==> config.mk <==
export PLATFORM = ihp-sg13g2
export DESIGN_NAME = i2c_reg_xfer
export DESIGN_NICKNAME = d
export VERILOG_FILES = /design/src/rtl/cfg_pkg.sv /design/src/rtl/i2c_reg_xfer.sv
export SDC_FILE = /design/constraint.sdc
export NUM_CORES = 1
export LEC_CHECK = 0
export ABC_AREA = 1
export BUFFER_PORTS_ARGS = -buffer_cell sg13g2_buf_2
export CORE_UTILIZATION = 31
export CTS_BUF_LIST = sg13g2_buf_8
export DETAILED_ROUTE_END_ITERATION = 8
export HOLD_SLACK_MARGIN = 0.06
export PLACE_DENSITY = 0.62
export SLEW_MARGIN = 20
export SYNTH_ARGS = -nofsm -noshare
export SYNTH_HDL_FRONTEND = slang
export SYNTH_SLANG_ARGS = --single-unit
==> constraint.sdc <==
create_clock -name clk_i -period 1.4 [get_ports clk_i]
set_clock_uncertainty 0.15 [all_clocks]
set_input_delay 0.21 -clock clk_i [delete_from_list [all_inputs] [get_ports clk_i]]
set_output_delay 0.21 -clock clk_i [all_outputs]
set_load 0.02 [all_outputs]
==> src/rtl/cfg_pkg.sv <==
// Shared configuration for the I2C register-transfer engine: FSM state
// encoding, access direction and default device addressing.
package cfg_pkg;

  typedef enum logic [3:0] {
    IDLE   = 4'd0,
    PG_SA  = 4'd1,
    PG_REG = 4'd2,
    PG_DAT = 4'd3,
    SA     = 4'd4,
    REG    = 4'd5,
    WDAT   = 4'd6,
    RSA    = 4'd7,
    RDAT   = 4'd8,
    ABORT  = 4'd9,
    RESP   = 4'd10
  } state_e;

  typedef enum logic {
    WRITE = 1'b0,
    READ  = 1'b1
  } rw_e;

  localparam logic [6:0] DEF_SLAVE_ADDR = 7'h74;
  localparam logic [7:0] DEF_PAGE_REG   = 8'h01;

  // Address byte on the wire: 7-bit device address followed by the R/W bit.
  function automatic logic [7:0] addr_byte(input logic [6:0] sa, input rw_e rw);
    return {sa, rw};
  endfunction

endpackage

==> src/rtl/i2c_reg_xfer.sv <==
// Paged register access over an I2C byte master: caches the device page,
// sequences START/address/register/data bytes and reports NACK as an error.
module i2c_reg_xfer
  import cfg_pkg::*;
#(
  parameter logic [6:0] SLAVE_ADDR = DEF_SLAVE_ADDR,
  parameter logic [7:0] PAGE_REG   = DEF_PAGE_REG
) (
  input  logic        clk_i,
  input  logic        arstn_i,
  input  logic        req_valid_i,
  output logic        req_ready_o,
  input  logic        req_rw_i,
  input  logic [15:0] req_addr_i,
  input  logic [7:0]  req_wdata_i,
  output logic        rsp_valid_o,
  output logic [7:0]  rsp_rdata_o,
  output logic        rsp_err_o,
  output logic        start_o,
  output logic        stop_o,
  output logic        write_o,
  output logic        read_o,
  output logic        ack_in_o,
  output logic [7:0]  din_o,
  input  logic        cmd_ack_i,
  input  logic        ack_out_i,
  input  logic [7:0]  dout_i
);

  state_e      r_state;
  state_e      w_state_next;
  logic        r_issued;
  rw_e         r_rw;
  logic [15:0] r_addr;
  logic [7:0]  r_wdata;
  logic [7:0]  r_page;
  logic        r_page_vld;
  logic        r_err;
  logic [7:0]  r_rdata;

  logic        w_accept;
  logic        w_page_hit;
  logic        w_byte_state;
  logic        w_write_byte;
  logic        w_issue;
  logic        w_done;
  logic        w_nack;

  assign w_accept     = (r_state == IDLE) && req_valid_i;
  assign w_page_hit   = r_page_vld && (req_addr_i[15:8] == r_page);
  assign w_byte_state = r_state inside {PG_SA, PG_REG, PG_DAT, SA, REG, WDAT, RSA, RDAT, ABORT};
  assign w_write_byte = r_state inside {PG_SA, PG_REG, PG_DAT, SA, REG, WDAT, RSA};
  // A byte state pulses its command on entry, then only an ack after the pulse counts.
  assign w_issue      = w_byte_state && !r_issued;
  assign w_done       = w_byte_state && r_issued && cmd_ack_i;
  assign w_nack       = w_done && w_write_byte && ack_out_i;

  always_ff @(posedge clk_i or negedge arstn_i) begin
    if (!arstn_i) begin
      r_state <= IDLE;
    end else begin
      r_state <= w_state_next;
    end
  end

  always_comb begin
    w_state_next = r_state;
    case (r_state)
      IDLE:    if (w_accept) w_state_next = w_page_hit ? SA : PG_SA;
      PG_SA:   if (w_done) w_state_next = PG_REG;
      PG_REG:  if (w_done) w_state_next = PG_DAT;
      PG_DAT:  if (w_done) w_state_next = SA;
      SA:      if (w_done) w_state_next = REG;
      REG:     if (w_done) w_state_next = (r_rw == READ) ? RSA : WDAT;
      WDAT:    if (w_done) w_state_next = RESP;
      RSA:     if (w_done) w_state_next = RDAT;
      RDAT:    if (w_done) w_state_next = RESP;
      ABORT:   if (w_done) w_state_next = RESP;
      RESP:    w_state_next = IDLE;
      default: w_state_next = IDLE;
    endcase
    if (w_nack) begin
      w_state_next = ABORT;
    end
  end

  always_comb begin
    start_o  = 1'b0;
    stop_o   = 1'b0;
    write_o  = 1'b0;
    read_o   = 1'b0;
    ack_in_o = 1'b0;
    din_o    = 8'h00;
    case (r_state)
      PG_SA: begin
        start_o = w_issue;
        write_o = w_issue;
        din_o   = addr_byte(SLAVE_ADDR, WRITE);
      end
      PG_REG: begin
        write_o = w_issue;
        din_o   = PAGE_REG;
      end
      PG_DAT: begin
        write_o = w_issue;
        stop_o  = w_issue;
        din_o   = r_addr[15:8];
      end
      SA: begin
        start_o = w_issue;
        write_o = w_issue;
        din_o   = addr_byte(SLAVE_ADDR, WRITE);
      end
      REG: begin
        write_o = w_issue;
        din_o   = r_addr[7:0];
      end
      WDAT: begin
        write_o = w_issue;
        stop_o  = w_issue;
        din_o   = r_wdata;
      end
      RSA: begin
        start_o = w_issue;
        write_o = w_issue;
        din_o   = addr_byte(SLAVE_ADDR, READ);
      end
      // Single-byte read: master NACKs the byte and closes the bus.
      RDAT: begin
        read_o   = w_issue;
        ack_in_o = w_issue;
        stop_o   = w_issue;
      end
      ABORT: begin
        stop_o = w_issue;
      end
      default: ;
    endcase
  end

  assign req_ready_o = (r_state == IDLE);
  assign rsp_valid_o = (r_state == RESP);
  assign rsp_err_o   = (r_state == RESP) && r_err;
  assign rsp_rdata_o = r_rdata;

  always_ff @(posedge clk_i or negedge arstn_i) begin
    if (!arstn_i) begin
      r_issued <= 1'b0;
    end else if (w_issue) begin
      r_issued <= 1'b1;
    end else if (w_done) begin
      r_issued <= 1'b0;
    end
  end

  always_ff @(posedge clk_i or negedge arstn_i) begin
    if (!arstn_i) begin
      r_rw    <= WRITE;
      r_addr  <= 16'h0000;
      r_wdata <= 8'h00;
      r_err   <= 1'b0;
    end else if (w_accept) begin
      r_rw    <= rw_e'(req_rw_i);
      r_addr  <= req_addr_i;
      r_wdata <= req_wdata_i;
      r_err   <= 1'b0;
    end else if (w_nack) begin
      r_err   <= 1'b1;
    end
  end

  // The cache only becomes valid once the device has acknowledged the page byte.
  always_ff @(posedge clk_i or negedge arstn_i) begin
    if (!arstn_i) begin
      r_page     <= 8'h00;
      r_page_vld <= 1'b0;
    end else if (w_done && (r_state == PG_DAT) && !ack_out_i) begin
      r_page     <= r_addr[15:8];
      r_page_vld <= 1'b1;
    end else if (w_done && (r_state == ABORT)) begin
      r_page_vld <= 1'b0;
    end
  end

  always_ff @(posedge clk_i or negedge arstn_i) begin
    if (!arstn_i) begin
      r_rdata <= 8'h00;
    end else if (w_done && (r_state == RDAT)) begin
      r_rdata <= dout_i;
    end
  end

endmodule

==> ihp-sg13g2_excerpts/config.mk <==
# Some lines of ihp-sg13g2/config.mk
# A value set with ?= is a default, which the design's own settings replace.
export DONT_USE_CELLS += \
sg13g2_lgcp_1 \
sg13g2_sighold \
sg13g2_slgcp_1 \
sg13g2_dfrbp_2
export IO_PLACER_V ?= Metal2
export IO_PLACER_H ?= Metal3
export CORE_MARGIN ?= 17.5
export PLACE_DENSITY ?= 0.65
export MIN_ROUTING_LAYER    ?= Metal2
export MAX_ROUTING_LAYER    ?= Metal5
==> ihp-sg13g2_excerpts/tech.lef <==
# Some lines of ihp-sg13g2/lef/sg13g2_tech.lef
LAYER Metal1
  TYPE ROUTING ;
  DIRECTION HORIZONTAL ;
  PITCH 0.42 ;
  WIDTH 0.16 ;
END Metal1
LAYER Metal2
  TYPE ROUTING ;
  DIRECTION VERTICAL ;
  PITCH 0.48 ;
  WIDTH 0.20 ;
END Metal2
LAYER Metal3
  TYPE ROUTING ;
  DIRECTION HORIZONTAL ;
  PITCH 0.42 ;
  WIDTH 0.20 ;
END Metal3
LAYER Metal4
  TYPE ROUTING ;
  DIRECTION VERTICAL ;
  PITCH 0.48 ;
  WIDTH 0.20 ;
END Metal4
LAYER Metal5
  TYPE ROUTING ;
  DIRECTION HORIZONTAL ;
  PITCH 0.42 ;
  WIDTH 0.20 ;
END Metal5
# Some lines of ihp-sg13g2/lef/sg13g2_stdcell.lef
SITE CoreSite
  CLASS CORE ;
  SIZE 0.48 BY 3.78 ;
END CoreSite
==> ihp-sg13g2_excerpts/setRC.tcl <==
# Some lines of ihp-sg13g2/setRC.tcl
# kohm/um and pF/um, for estimates until the routed wires are extracted.
set_layer_rc -layer Metal2 -resistance 2.53519E-03 -capacitance 1.69121E-04
set_layer_rc -layer Metal3 -resistance 1.54329E-03 -capacitance 1.82832E-04
set_layer_rc -layer Metal4 -resistance 6.31424E-04 -capacitance 1.66454E-04
set_layer_rc -layer Metal5 -resistance 6.84051E-04 -capacitance 8.57431E-05
set_wire_rc -signal -resistance 2.07259E-03 -capacitance 1.73072E-04
set_wire_rc -clock -resistance 2.48603E-03 -capacitance 1.44812E-04
==> ihp-sg13g2_excerpts/cells.lib <==
/* Excerpt of the cell library that the flow read, with its values unchanged. Cells: for some kinds
   of gate, the type with the most total area after synthesis of the first run. It also covers part
   of the worst setup path after synthesis of the first run. Some of that path's arcs have their
   delay table, with only the index points near the path's slews and loads. Further tables are
   examples, with their first few index points only. Other cells, attributes and tables are omitted.
   */
/* ihp-sg13g2/lib/sg13g2_stdcell_typ_1p20V_25C.lib */
library (sg13g2_stdcell_typ_1p20V_25C) {
  delay_model : table_lookup;
  capacitive_load_unit (1,pf);
  leakage_power_unit : "1pW";
  time_unit : "1ns";
  voltage_unit : "1V";
  input_threshold_pct_fall : 50;
  input_threshold_pct_rise : 50;
  nom_temperature : 25;
  nom_voltage : 1.2;
  output_threshold_pct_fall : 50;
  output_threshold_pct_rise : 50;
  slew_lower_threshold_pct_fall : 20;
  slew_lower_threshold_pct_rise : 20;
  slew_upper_threshold_pct_fall : 80;
  slew_upper_threshold_pct_rise : 80;
  operating_conditions (sg13g2_stdcell_typ_1p20V_25C) {
    process : 1;
    temperature : 25;
    voltage : 1.2;
  }
  lu_table_template (TIMING_DELAY_7x7ds1) {
    variable_1 : input_net_transition;
    variable_2 : total_output_net_capacitance;
  }
  power_lut_template (passive_POWER_7x1ds1) {
    variable_1 : input_transition_time;
  }
  cell (sg13g2_buf_1) {
    area : 7.2576;
    pin (X) {
      direction : "output";
      function : "A";
      max_capacitance : 0.3;
      timing () {
        related_pin : "A";
        timing_sense : positive_unate;
        timing_type : combinational;
        cell_rise (TIMING_DELAY_7x7ds1) {
          index_1 ("0.0966, 0.174, 0.3294");
          index_2 ("0.001, 0.0234");
          values ( \
            "0.0829743, 0.149228", \
            "0.103788, 0.170779", \
            "0.132908, 0.202704" \
          );
        }
      }
    }
    pin (A) {
      direction : "input";
      capacitance : 0.00226339;
      rise_capacitance : 0.00229273;
      fall_capacitance : 0.00223405;
    }
  }
  cell (sg13g2_dfrbpq_1) {
    area : 48.9888;
    cell_leakage_power : 510.516;
    pin (Q) {
      direction : "output";
      function : "IQ";
      max_capacitance : 0.3;
      timing () {
        related_pin : "CLK";
        timing_sense : non_unate;
        timing_type : rising_edge;
        cell_fall (TIMING_DELAY_7x7ds1) {
          index_1 ("0.0186, 0.0966, 0.174");
          index_2 ("0.001, 0.0234, 0.039");
          values ( \
            "0.154285, 0.209118, 0.243731", \
            "0.191894, 0.246853, 0.281603", \
            "0.217177, 0.272107, 0.306819" \
          );
        }
      }
    }
    pin (CLK) {
      direction : "input";
      capacitance : 0.00276968;
      rise_capacitance : 0.00296935;
      fall_capacitance : 0.00253673;
      internal_power () {
        rise_power (passive_POWER_7x1ds1) {
          index_1 ("0.0186, 0.0966, 0.174");
          values ( \
            "0.0110468, 0.0106605, 0.0106869" \
          );
        }
      }
    }
    pin (D) {
      direction : "input";
      capacitance : 0.00141962;
      rise_capacitance : 0.00140953;
      fall_capacitance : 0.00142972;
    }
    pin (RESET_B) {
      direction : "input";
      capacitance : 0.00508666;
      rise_capacitance : 0.00509659;
      fall_capacitance : 0.00507838;
    }
    ff (IQ,IQN) {
      clear : "RESET_B'";
      clocked_on : "CLK";
      next_state : "D";
    }
  }
  cell (sg13g2_inv_1) {
    area : 5.4432;
    cell_leakage_power : 63.0032;
    pin (Y) {
      direction : "output";
      function : "!(A)";
      max_capacitance : 0.3;
    }
    pin (A) {
      direction : "input";
      capacitance : 0.00286745;
      rise_capacitance : 0.0029192;
      fall_capacitance : 0.00281571;
    }
  }
  cell (sg13g2_inv_4) {
    area : 10.8864;
    pin (Y) {
      direction : "output";
      function : "!(A)";
      max_capacitance : 1.2;
      timing () {
        related_pin : "A";
        timing_sense : negative_unate;
        timing_type : combinational;
        cell_rise (TIMING_DELAY_7x7ds1) {
          index_1 ("0.0186, 0.0966");
          index_2 ("0.001, 0.0936, 0.156");
          values ( \
            "0.01671, 0.0844096, 0.127816", \
            "0.031066, 0.126824, 0.17191" \
          );
        }
      }
    }
    pin (A) {
      direction : "input";
      capacitance : 0.0112211;
      rise_capacitance : 0.0114223;
      fall_capacitance : 0.0110198;
    }
  }
  cell (sg13g2_mux2_1) {
    area : 18.144;
    cell_leakage_power : 246.339;
    pin (X) {
      direction : "output";
      function : "(!S*A0)+(S*A1)";
      max_capacitance : 0.3;
    }
    pin (A0) {
      direction : "input";
      capacitance : 0.00278055;
      rise_capacitance : 0.00282301;
      fall_capacitance : 0.00273808;
    }
    pin (A1) {
      direction : "input";
      capacitance : 0.00288461;
      rise_capacitance : 0.0029269;
      fall_capacitance : 0.00284232;
    }
    pin (S) {
      direction : "input";
      capacitance : 0.00505031;
      rise_capacitance : 0.00509659;
      fall_capacitance : 0.00500403;
    }
  }
  cell (sg13g2_nand2_1) {
    area : 7.2576;
    cell_leakage_power : 81.2456;
    pin (Y) {
      direction : "output";
      function : "!(A*B)";
      max_capacitance : 0.3;
    }
    pin (A) {
      direction : "input";
      capacitance : 0.00288593;
      rise_capacitance : 0.00292764;
      fall_capacitance : 0.00284422;
    }
    pin (B) {
      direction : "input";
      capacitance : 0.00297812;
      rise_capacitance : 0.00309603;
      fall_capacitance : 0.0028602;
    }
  }
  cell (sg13g2_nand3_1) {
    area : 9.072;
    pin (Y) {
      direction : "output";
      function : "!(A*B*C)";
      max_capacitance : 0.3;
      timing () {
        related_pin : "B";
        timing_sense : negative_unate;
        timing_type : combinational;
        cell_fall (TIMING_DELAY_7x7ds1) {
          index_1 ("0.0186, 0.0966, 0.174");
          index_2 ("0.001, 0.0234");
          values ( \
            "0.0533148, 0.188643", \
            "0.0793009, 0.223065", \
            "0.0964369, 0.254611" \
          );
        }
      }
    }
    pin (A) {
      direction : "input";
      capacitance : 0.00287977;
      rise_capacitance : 0.00291574;
      fall_capacitance : 0.0028438;
    }
    pin (B) {
      direction : "input";
      capacitance : 0.00300949;
      rise_capacitance : 0.00311491;
      fall_capacitance : 0.00290407;
    }
    pin (C) {
      direction : "input";
      capacitance : 0.00297917;
      rise_capacitance : 0.00310025;
      fall_capacitance : 0.00285809;
    }
  }
  cell (sg13g2_nor3_1) {
    area : 9.072;
    pin (Y) {
      direction : "output";
      function : "!(A+B+C)";
      max_capacitance : 0.3;
      timing () {
        related_pin : "C";
        timing_sense : negative_unate;
        timing_type : combinational;
        cell_rise (TIMING_DELAY_7x7ds1) {
          index_1 ("0.174, 0.3294, 0.6408");
          index_2 ("0.001, 0.0234");
          values ( \
            "0.0963977, 0.315647", \
            "0.11943, 0.375461", \
            "0.152682, 0.473243" \
          );
        }
      }
    }
    pin (A) {
      direction : "input";
      capacitance : 0.00301098;
      rise_capacitance : 0.00297013;
      fall_capacitance : 0.00305182;
    }
    pin (B) {
      direction : "input";
      capacitance : 0.00302226;
      rise_capacitance : 0.00301265;
      fall_capacitance : 0.00303188;
    }
    pin (C) {
      direction : "input";
      capacitance : 0.00289876;
      rise_capacitance : 0.00297618;
      fall_capacitance : 0.00282134;
    }
  }
  cell (sg13g2_o21ai_1) {
    area : 9.072;
    cell_leakage_power : 126.64;
    pin (Y) {
      direction : "output";
      function : "!((A1+A2)*B1)";
      max_capacitance : 0.3;
    }
    pin (A1) {
      direction : "input";
      capacitance : 0.00337155;
      rise_capacitance : 0.00346418;
      fall_capacitance : 0.00327892;
    }
    pin (A2) {
      direction : "input";
      capacitance : 0.0033406;
      rise_capacitance : 0.00352754;
      fall_capacitance : 0.00315366;
    }
    pin (B1) {
      direction : "input";
      capacitance : 0.00320963;
      rise_capacitance : 0.00329962;
      fall_capacitance : 0.00311964;
    }
  }
}
The excerpt's cells in the synthesized netlist of the first run

Cells by type:

| cell type        | number | area (um^2) |
|---|---|---|
| dfrbpq_1         | 48     | 2351.5 |
| nand2_1          | 57     | 413.7 |
| mux2_1           | 16     | 290.3 |
| o21ai_1          | 24     | 217.7 |
| inv_1            | 32     | 174.2 |
| nand3_1          | 12     | 108.9 |
| nor3_1           | 7      | 63.5 |
| buf_1            | 2      | 14.5 |
| inv_4            | 1      | 10.9 |
| other types (17) | 63     | 705.6 |
| total            | 262    | 4350.7 |

Cell delays on the worst setup path before layout of the first run

No wires, ideal clock.

Path kind: register to output
Launch clock arrival: 0.0000 ns

Arc by arc:

| cell type | arc      | edge in and out | slew at the input (ns) | load capacitance (pF) | cell delay (ns) |
|---|---|---|---|---|---|
| dfrbpq_1  | CLK to Q | rise to fall    | 0.0000                 | 0.0252                | 0.2042 |
| inv_4     | A to Y   | fall to rise    | 0.0842                 | 0.0120                | 0.0396 |
| nand3_1   | B to Y   | rise to fall    | 0.0315                 | 0.0202                | 0.1749 |
| nor3_1    | C to Y   | fall to rise    | 0.1870                 | 0.0223                | 0.3097 |
| buf_1     | A to X   | rise to rise    | 0.3192                 | 0.0200                | 0.1900 |

Arrival time: 0.9185 ns
Required time: 1.0400 ns
Path slack: 0.1215 ns

==> results.ini, run 1 <==
[status]
status = complete, but fails checks
violations = setup timing

[global_routing]
grt_pass1_wl_microns = 14200
grt.total_usage = 0.0540
grt_pass1_vias = 2159
grt_max_degree = 9
overflow = 0
antenna_found_initial = 0

[cts]
path_clk_slew_ns = 0.03
cts_buffers = 9
cts.sinks = 48
clock_latency_ns = 0.17
cts_buffer_depth = 2
cts-root-buf = buf_8
cts_tree = done
h-tree-depth = 3

[sta]
setup_violations = 10
slew_headroom = 0.912
hold_viol_final = 0
period_needed_ns = 1.47
setup_tns_ns = -0.292
rsz0062_at_grt = yes
fin_crit_sh = 1.05
worst_pin_slew_ns = 0.221
maxSlewViolCount = 0
fmax_mhz = 680
drv_fanout = 0
setup_slack_ns = -0.0697

[synthesis]
yosysUniqueCellTypes = 26
ys_ff_latch = 48
syn_area_sq_um = 4350
syn_inst = 262
synth_area_per_cell_sq_um = 16.6
ys_warn_count = 1
syn_nets = 300
ys_seq_area_frac = 0.540

[worst_setup_path]
crit_end = din_o[7]
path_class = flop to output port
crit_start = r_state[2]
required_ns = 1.04
crit_path_start_kind = flop
regToRegStartpoint = r_state[3]
critical_path.max_fanout = 4
r2r_slack_ns = -0.01
cp.arrival_ns = 1.11
r2r-end = r_state[1]
end_kind = output port
r2r_cells = 13

[detailed_routing]
dr_total_vias = 2112
drt_iter0_drc = 88
wl_metal3_microns = 4070
wl_per_cell_microns = 24.3
wl_metal4_microns = 104
routed_via_density = 5.39
route.detailed.drc = 0
routed_wl_microns = 9530
postRouteAntennaNets = 0
drt_pass1_iterations = 4
wl_metal2_microns = 5360

[placement]
globalplace.congestion = 0.467
place_area_sq_um = 5060
dp_slack_ns = 0.0249
dpl.hpwl_microns = 7070
port_buffers = 61

[layout]
seq_area_sq_um = 2360
drive_gt1_frac = 0.306
areaGrowthSynthToFinish_pct = 33.1
final_common_cell = buf_2
layout_common_cells = 67 x buf_2, 51 x nand2_1, 44 x dfrbpq_1
nFillCells = 831
fin_area_sq_um = 5790
multiInputGateArea_sq_um = 1680
diodes = 0
final_nets = 432

[floorplan]
taps = 0
die_h_microns = 153
rows = 30
start_util = 0.325
die_x_microns = 153
coreArea_sq_um = 13400
dieArea_sq_um = 23600
ios = 62

[power]
irDropWorstVdd_mv = 9.05
p_leak_nw = 511
power_density_nw_per_um2 = 993

[job]
drv_cap = 0

[worst_hold_path]
hold_class = input port to flop

[through the flow]
step	hold slack, ns	instances	total power [mW]	util
5_1_grt	0.0614	392	6.09	0.433
3_5_place_dp	0.132	344	4.67	0.378
3_3_place_gp	0.130	344	4.64	0.378
2_1_floorplan	0.117	262	4.06	-
6_report	0.0677	392	5.75	0.433
4_1_cts	0.0617	373	5.57	0.412
[worst min-delay path by stage]
stage	start	endpoint	slack (ns)	depth (start not counted)
after detailed placement	rsp_rdata_o[5]	rsp_rdata_o[5]	0.13	2
after CTS	dout_i[6]	rsp_rdata_o[6]	0.06	3
after global placement	rsp_rdata_o[2]	rsp_rdata_o[2]	0.13	2
final	dout_i[6]	rsp_rdata_o[6]	0.07	3
after global routing	req_addr_i[4]	r_addr[4]	0.06	2
after floorplan	r_page[6]	r_page[6]	0.12	2
[critical path: stages (launching register included)]
cell,delay [ns]
dfrbpq_2,0.20
inv_4,0.03
nor2_2,0.05
buf_2,0.08
a221oi_1,0.19
buf_2,0.13
nand3_1,0.11
buf_2,0.13
[cell families after synthesis]
kind of cell | Yosys count | share of synthesized area
AOI/OAI and AO/OA | 42 | 0.0950
xor gates and xnor gates | 5 | 0.0167
buffers and inverters | 44 | 0.0863
DFF | 48 | 0.540
muxes | 16 | 0.0667
and+or+nand+nor | 107 | 0.195
[what timing repair did]
item | 4_1_cts | 5_1_grt
gates cloned | 0 | 0
setup buffers | 12 | 18
hold buffers | 8 | 1
resized for setup | 12 | 23
pin swaps | 6 | 13
setup endpoints to repair | 10 | 42
endpoints found under the hold margin | 8 | 1
[cells in the mapped netlist (all sizes together)]
| master | number | share of area |
|---|---|---|
| xor2 | 5 | 0.017 |
| nor2 | 24 | 0.044 |
| nand3 | 12 | 0.025 |
| nand2b | 1 | 0.0021 |
| inv | 34 | 0.044 |
| and2 | 1 | 0.0021 |
| nand2 | 58 | 0.098 |
| mux2 | 16 | 0.067 |
| o21ai | 24 | 0.050 |
| a21oi | 9 | 0.020 |
| nor2b | 4 | 0.0092 |
| buf | 10 | 0.042 |
| a22oi | 6 | 0.015 |
| nor3 | 7 | 0.015 |
| a221oi | 3 | 0.010 |
| dfrbpq | 48 | 0.54 |
[final cells by class]
class                   instances  share of cell area
flip-flops and latches         48               0.407
multi-input cells             170               0.290
inverters                      34              0.0341
clock buffers                   9              0.0367
repair buffers                131               0.232
[state kept, by name (all words and copies together) (netlist names)]
register,count
r_addr,16
r_page,8
r_wdata,8
rsp_rdata_o,8
r_state,4
r_err,1
r_issued,1
r_page_vld,1
r_rw,1
[per-layer routing]
layer	global-route usage	up-vias	share of wire
Metal5	0	-	0
Metal4	0	0	0.011
Metal3	0.0831	19	0.43
Metal2	0.140	943	0.56
Metal1	-	1150	-
[power breakdown]
part           switching (mW)  total [mW]  internal (mW)
Sequential              0.247        3.03           2.78
Combinational            1.00        1.92          0.917
Clock                   0.328       0.801          0.472
Total                    1.58        5.75           4.17
(Power assumes the default switching activity.)
==> run 2, diff against run 1 <==
==> constraint.sdc (replaced) <==
create_clock -name clk_i -period 1.4 [get_ports clk_i]
set_clock_uncertainty 0.15 [all_clocks]
set_input_delay 0.21 -clock clk_i [delete_from_list [all_inputs] [get_ports clk_i]]
set_output_delay 0.21 -clock clk_i [all_outputs]
set_load 0.005 [all_outputs]
==> run 2 against run 1 <==
  * The flow still finishes with violations (setup timing)
  * Combinational power fell by 15%
  * Via count fell by 2.0%
  * Sequential share of layout area is 1.5 points higher
  * Critical path type unchanged
  * Count of clock-buffer cells in the layout is the same
  * Non-clock buffer count decreased by 11
  * Clock power hardly changed
  * Worst setup slack improved by 0.068 ns
  * Wire length shrank 5.1%
==> results.ini, run 2 (synthesis gave the netlist of run 1 again) <==
[status]
status = complete, but fails checks
violations = setup timing

[placement]
port_buffers = 61
dpl.hpwl_microns = 7010
globalplace.congestion = 0.466
dp_slack_ns = 0.0725

[layout]
final_common_cell = buf_2
top_register = r_addr
largest_register_ff_count = 16
final_nets = 421
layout_common_cells = 73 x buf_2, 54 x nand2_1, 44 x dfrbpq_1
diodes = 0
areaGrowthSynthToFinish_pct = 28.4
drive_gt1_frac = 0.302

[worst_setup_path]
critical_path.max_fanout = 4
cp.arrival_ns = 1.04
crit_slowest_cell = dfrbpq_2
slowest_delay_ns = 0.21
crit_family = buffers and inverters
required_ns = 1.04
critPathBufInv = 5
path_class = flop to output port
crit_path_start_kind = flop
critical_path.cell_chain = inv_2 > nor2_2 > inv_2 > nor2_2 > a221oi_1 > buf_2 > buf_2 > nor2_2 > buf_2
end_kind = output port

[power]
pwr-share-seq = 0.554
p_comb_frac = 0.299
total_power_mw = 5.46
p_leak_nw = 520
irDropWorstVdd_mv = 9.78
p_int_mw = 4.07
swShare = 0.255
p_sw_mw = 1.39
clock_power_share = 0.146
power_density_nw_per_um2 = 978

[floorplan]
ios = 62
start_util = 0.325
die_x_microns = 153
coreArea_sq_um = 13400
die_h_microns = 153
rows = 30
taps = 0
dieArea_sq_um = 23600

[sta]
setup_slack_ns = -0.00128
period_needed_ns = 1.40
slew_headroom = 0.925
setup_tns_ns = -0.00128
fmax_mhz = 714
rsz0062_at_grt = yes
hold_viol_final = 0
whs_ns = 0.0723
setup_violations = 1
fin_crit_sh = 1.00
drv_fanout = 0
maxSlewViolCount = 0
worst_pin_slew_ns = 0.189

[worst_hold_path]
hold_class = input port to flop

[detailed_routing]
routed_via_density = 5.43
route.detailed.drc = 0
wl_per_cell_microns = 23.7
drt_pass1_iterations = 4
drt_iter0_drc = 130
postRouteAntennaNets = 0
routed_wl_microns = 9050
dr_total_vias = 2070

[global_routing]
grt_pass1_vias = 2181
grt_pass1_wl_microns = 13800
overflow = 0
grt_max_degree = 9
grt.total_usage = 0.0520
antenna_found_initial = 0

[cts]
cts_buffers = 9
cts_tree = done
cts.sinks = 48
path_clk_slew_ns = 0.03
clock_latency_ns = 0.17
h-tree-depth = 3
cts_buffer_depth = 2
cts-root-buf = buf_8

[job]
drv_cap = 0

[run 2: final cells by class]
type                       instances  area [sq um]
timing repair buffer             120          1160
clock buffer                       9           212
multi-input combinational        170          1660
inverter                          34           194
fill                             845          7800
sequential                        48          2360
[run 2: final timing paths]
| kind | start | depth (start not counted) | endpoint | slack, ns |
|---|---|---|---|---|
| setup reg to reg | r_state[2] | 8 | rsp_rdata_o[2] | 0.09 |
| hold reg to reg | rsp_rdata_o[5] | 2 | rsp_rdata_o[5] | 0.14 |
| min in group asynchronous | arstn_i | 1 | r_page[0] | 0.12 |
| hold / removal | dout_i[2] | 3 | rsp_rdata_o[2] | 0.07 |
| setup / recovery | r_state[2] | 9 | start_o | -0.001 |
| max in group asynchronous | arstn_i | 3 | r_addr[13] | 0.63 |
[run 2: timing repair]
action                                 in CTS  in global routing
hold buffers                                7                  0
endpoints found under the hold margin       7                  0
setup endpoints to repair                  10                 23
resized for setup                          12                  8
pin swaps                                   3                  3
setup buffers                               9                 11
[run 2: metal layers]
layer | up-vias | GRT usage | wire [microns]
Metal1 | 1125 | - | -
Metal2 | 913 | 0.128 | 4970
Metal3 | 32 | 0.0851 | 3950
Metal4 | 0 | 0 | 120
Metal5 | - | 0 | 0
[run 2: worst reg2reg max path, stage by stage, from the launching register on]
cell	delay (ns)
dfrbpq_2	0.21
inv_2	0.04
nor2_2	0.10
buf_2	0.11
nor2_2	0.05
a21oi_2	0.09
nand3_1	0.17
buf_2	0.16
o21ai_1	0.10
[run 2: per-stage QoR]
stage / std cells / util / area [sq um]
finish: 381 / 0.417 / 5590
floorplan: 262 / - / 4350
CTS: 370 / 0.409 / 5480
global route: 381 / 0.417 / 5590
detailed placement: 345 / 0.378 / 5060
global placement: 345 / 0.378 / 5060
[run 2: power groups by stage]
| stage | clock network, mW | logic (mW) | registers (mW) |
|---|---|---|---|
| 4_1_cts | 0.815 | 1.56 | 3.03 |
| 3_3_place_gp | 0 | 1.46 | 3.02 |
| 2_1_floorplan | 0 | 0.936 | 2.97 |
| 6_report | 0.800 | 1.64 | 3.03 |
| 5_1_grt | 0.871 | 1.84 | 3.09 |
| 3_5_place_dp | 0 | 1.47 | 3.04 |
==> run 3, diff against run 2 <==
--- a/config.mk
+++ b/config.mk
@@ -7,11 +7,12 @@
 export LEC_CHECK = 0
 export ABC_AREA = 1
 export BUFFER_PORTS_ARGS = -buffer_cell sg13g2_buf_2
-export CORE_UTILIZATION = 31
+export CORE_UTILIZATION = 28
 export CTS_BUF_LIST = sg13g2_buf_8
 export DETAILED_ROUTE_END_ITERATION = 8
 export HOLD_SLACK_MARGIN = 0.06
-export PLACE_DENSITY = 0.62
+export PLACE_DENSITY = 0.58
+export SKIP_LAST_GASP = 1
 export SLEW_MARGIN = 20
 export SYNTH_ARGS = -nofsm -noshare
 export SYNTH_HDL_FRONTEND = slang
==> run 3 against run 2 <==
  * Worst setup slack got worse by 0.0020 ns
  * Maximum frequency fell by 0.14%
  * Register-to-register slack got worse by 0.04 ns
  * The run still ends with setup timing unresolved
  * Core utilization fell by 4.5 points
  * Final cell count fell by 1.6%
==> results.ini, run 3 (synthesis gave the netlist of run 1 again) <==
[detailed_routing]
dr_total_vias = 2013
drt_pass1_iterations = 4
drt_iter0_drc = 87
routed_via_density = 5.37
routed_wl_microns = 9320
wl_per_cell_microns = 24.9
route.detailed.drc = 0
postRouteAntennaNets = 0

[power]
clock_power_share = 0.149
power_density_nw_per_um2 = 966
p_comb_frac = 0.285
p_leak_nw = 616
total_power_mw = 5.40
irDropWorstVdd_mv = 11.3
p_sw_mw = 1.37
p_int_mw = 4.03
swShare = 0.254
pwr-share-seq = 0.566

[sta]
maxSlewViolCount = 0
period_needed_ns = 1.40
setup_slack_ns = -0.00328
fin_crit_sh = 1.00
drv_fanout = 0
hold_viol_final = 0
slew_headroom = 0.916
setup_violations = 3
rsz0062_at_grt = yes
worst_pin_slew_ns = 0.210
fmax_mhz = 713

[layout]
diodes = 0
fin_util = 0.372
top_register = r_addr
multiInputGateArea_sq_um = 1660
final_nets = 415
areaGrowthSynthToFinish_pct = 28.5
nFillCells = 996
final_common_cell = buf_2
seq_area_sq_um = 2360
fin_area_sq_um = 5590
layout_common_cells = 66 x buf_2, 52 x nand2_1, 44 x dfrbpq_1
drive_gt1_frac = 0.293
largest_register_ff_count = 16

[worst_setup_path]
end_kind = output port
critical_path.cell_chain = inv_4 > nor2_2 > inv_2 > nor2_2 > a221oi_1 > buf_2 > buf_1 > nor2_2 > buf_2
critical_path.max_fanout = 5
required_ns = 1.04
crit_slowest_cell = dfrbpq_2
crit_path_start_kind = flop
cp.arrival_ns = 1.04
path_class = flop to output port
cp_common_cell = nor2_2
slowest_delay_ns = 0.21

[cts]
cts_tree = done
h-tree-depth = 3
cts.sinks = 48
clock_latency_ns = 0.17
cts_buffer_depth = 2
cts_buffers = 9
cts-root-buf = buf_8
path_clk_slew_ns = 0.03

[global_routing]
grt.total_usage = 0.0505
grt_util_metal4 = 0.00124
grt_pass1_vias = 2174
gr-max-usage-layer = Metal2
grtUsagemetal3 = 0.0815
grt_pass1_wl_microns = 14300
overflow = 0
gr-usage-metal2 = 0.125
grt_max_degree = 9
antenna_found_initial = 0

[floorplan]
rows = 32
dieArea_sq_um = 25500
ios = 62
taps = 0
die_h_microns = 160
coreArea_sq_um = 15000
die_x_microns = 160
start_util = 0.289

[placement]
globalplace.congestion = 0.546
port_buffers = 61
dpl.hpwl_microns = 7380
dp_slack_ns = 0.00115
place_area_sq_um = 5000

[job]
drv_cap = 0

[status]
status = complete, but fails checks
violations = setup timing

[worst_hold_path]
hold_class = input port to flop

## run 3: metal layers
layer,wire length [microns],up-vias
Metal1,-,1116
Metal2,4950,873
Metal3,4240,24
Metal4,132,0
Metal5,0,-
## run 3: through the flow
stage               cells  hold slack [ns]  TNS [ns]
finish                375           0.0719  -0.00706
global route          375           0.0602    -0.967
CTS                   371           0.0611  -0.00281
detailed placement    341            0.130         0
global placement      341            0.127   -0.0159
floorplan             262            0.117         0
## run 3: worst max-delay path: cells and delay by family, from the launching register on
kind	cells	cell delay (ns)
AOI/OAI and AO/OA	1	0.05
DFF	1	0.21
buffers and inverters	5	0.40
and+or+nand+nor	3	0.21
## run 3: timing repair
action	CTS	global route
endpoints found under the hold margin	11	2
endpoints found under the setup margin	11	20
gates resized for setup	14	7
pin swaps	4	8
hold buffers	11	2
setup buffers	10	2
gates cloned	0	0
## run 3: power by group through the flow
stage | Clock [mW] | Combinational, mW | Sequential (mW)
3_5_place_dp | 0 | 1.43 | 3.06
4_1_cts | 0.827 | 1.53 | 3.06
5_1_grt | 0.877 | 1.72 | 3.12
6_report | 0.807 | 1.54 | 3.06
2_1_floorplan | 0 | 0.936 | 2.97
3_3_place_gp | 0 | 1.41 | 3.05
## run 3: final timing paths
| path | from | depth (start not counted) | to | slack, ns |
|---|---|---|---|---|
| min in group asynchronous | arstn_i | 1 | r_wdata[4] | 0.13 |
| setup reg to reg | r_state[2] | 9 | rsp_rdata_o[6] | 0.05 |
| hold reg to reg | rsp_rdata_o[0] | 2 | rsp_rdata_o[0] | 0.14 |
| hold / removal | req_rw_i | 3 | r_rw | 0.07 |
| max in group asynchronous | arstn_i | 3 | r_page[1] | 0.61 |
| setup / recovery | r_state[2] | 9 | start_o | -0.003 |
## run 3: area by class of cell
cell class	instances	area share
multi-input combinational	170	0.298
timing repair buffer	114	0.207
sequential	48	0.422
inverter	34	0.0354
clock buffer	9	0.0380
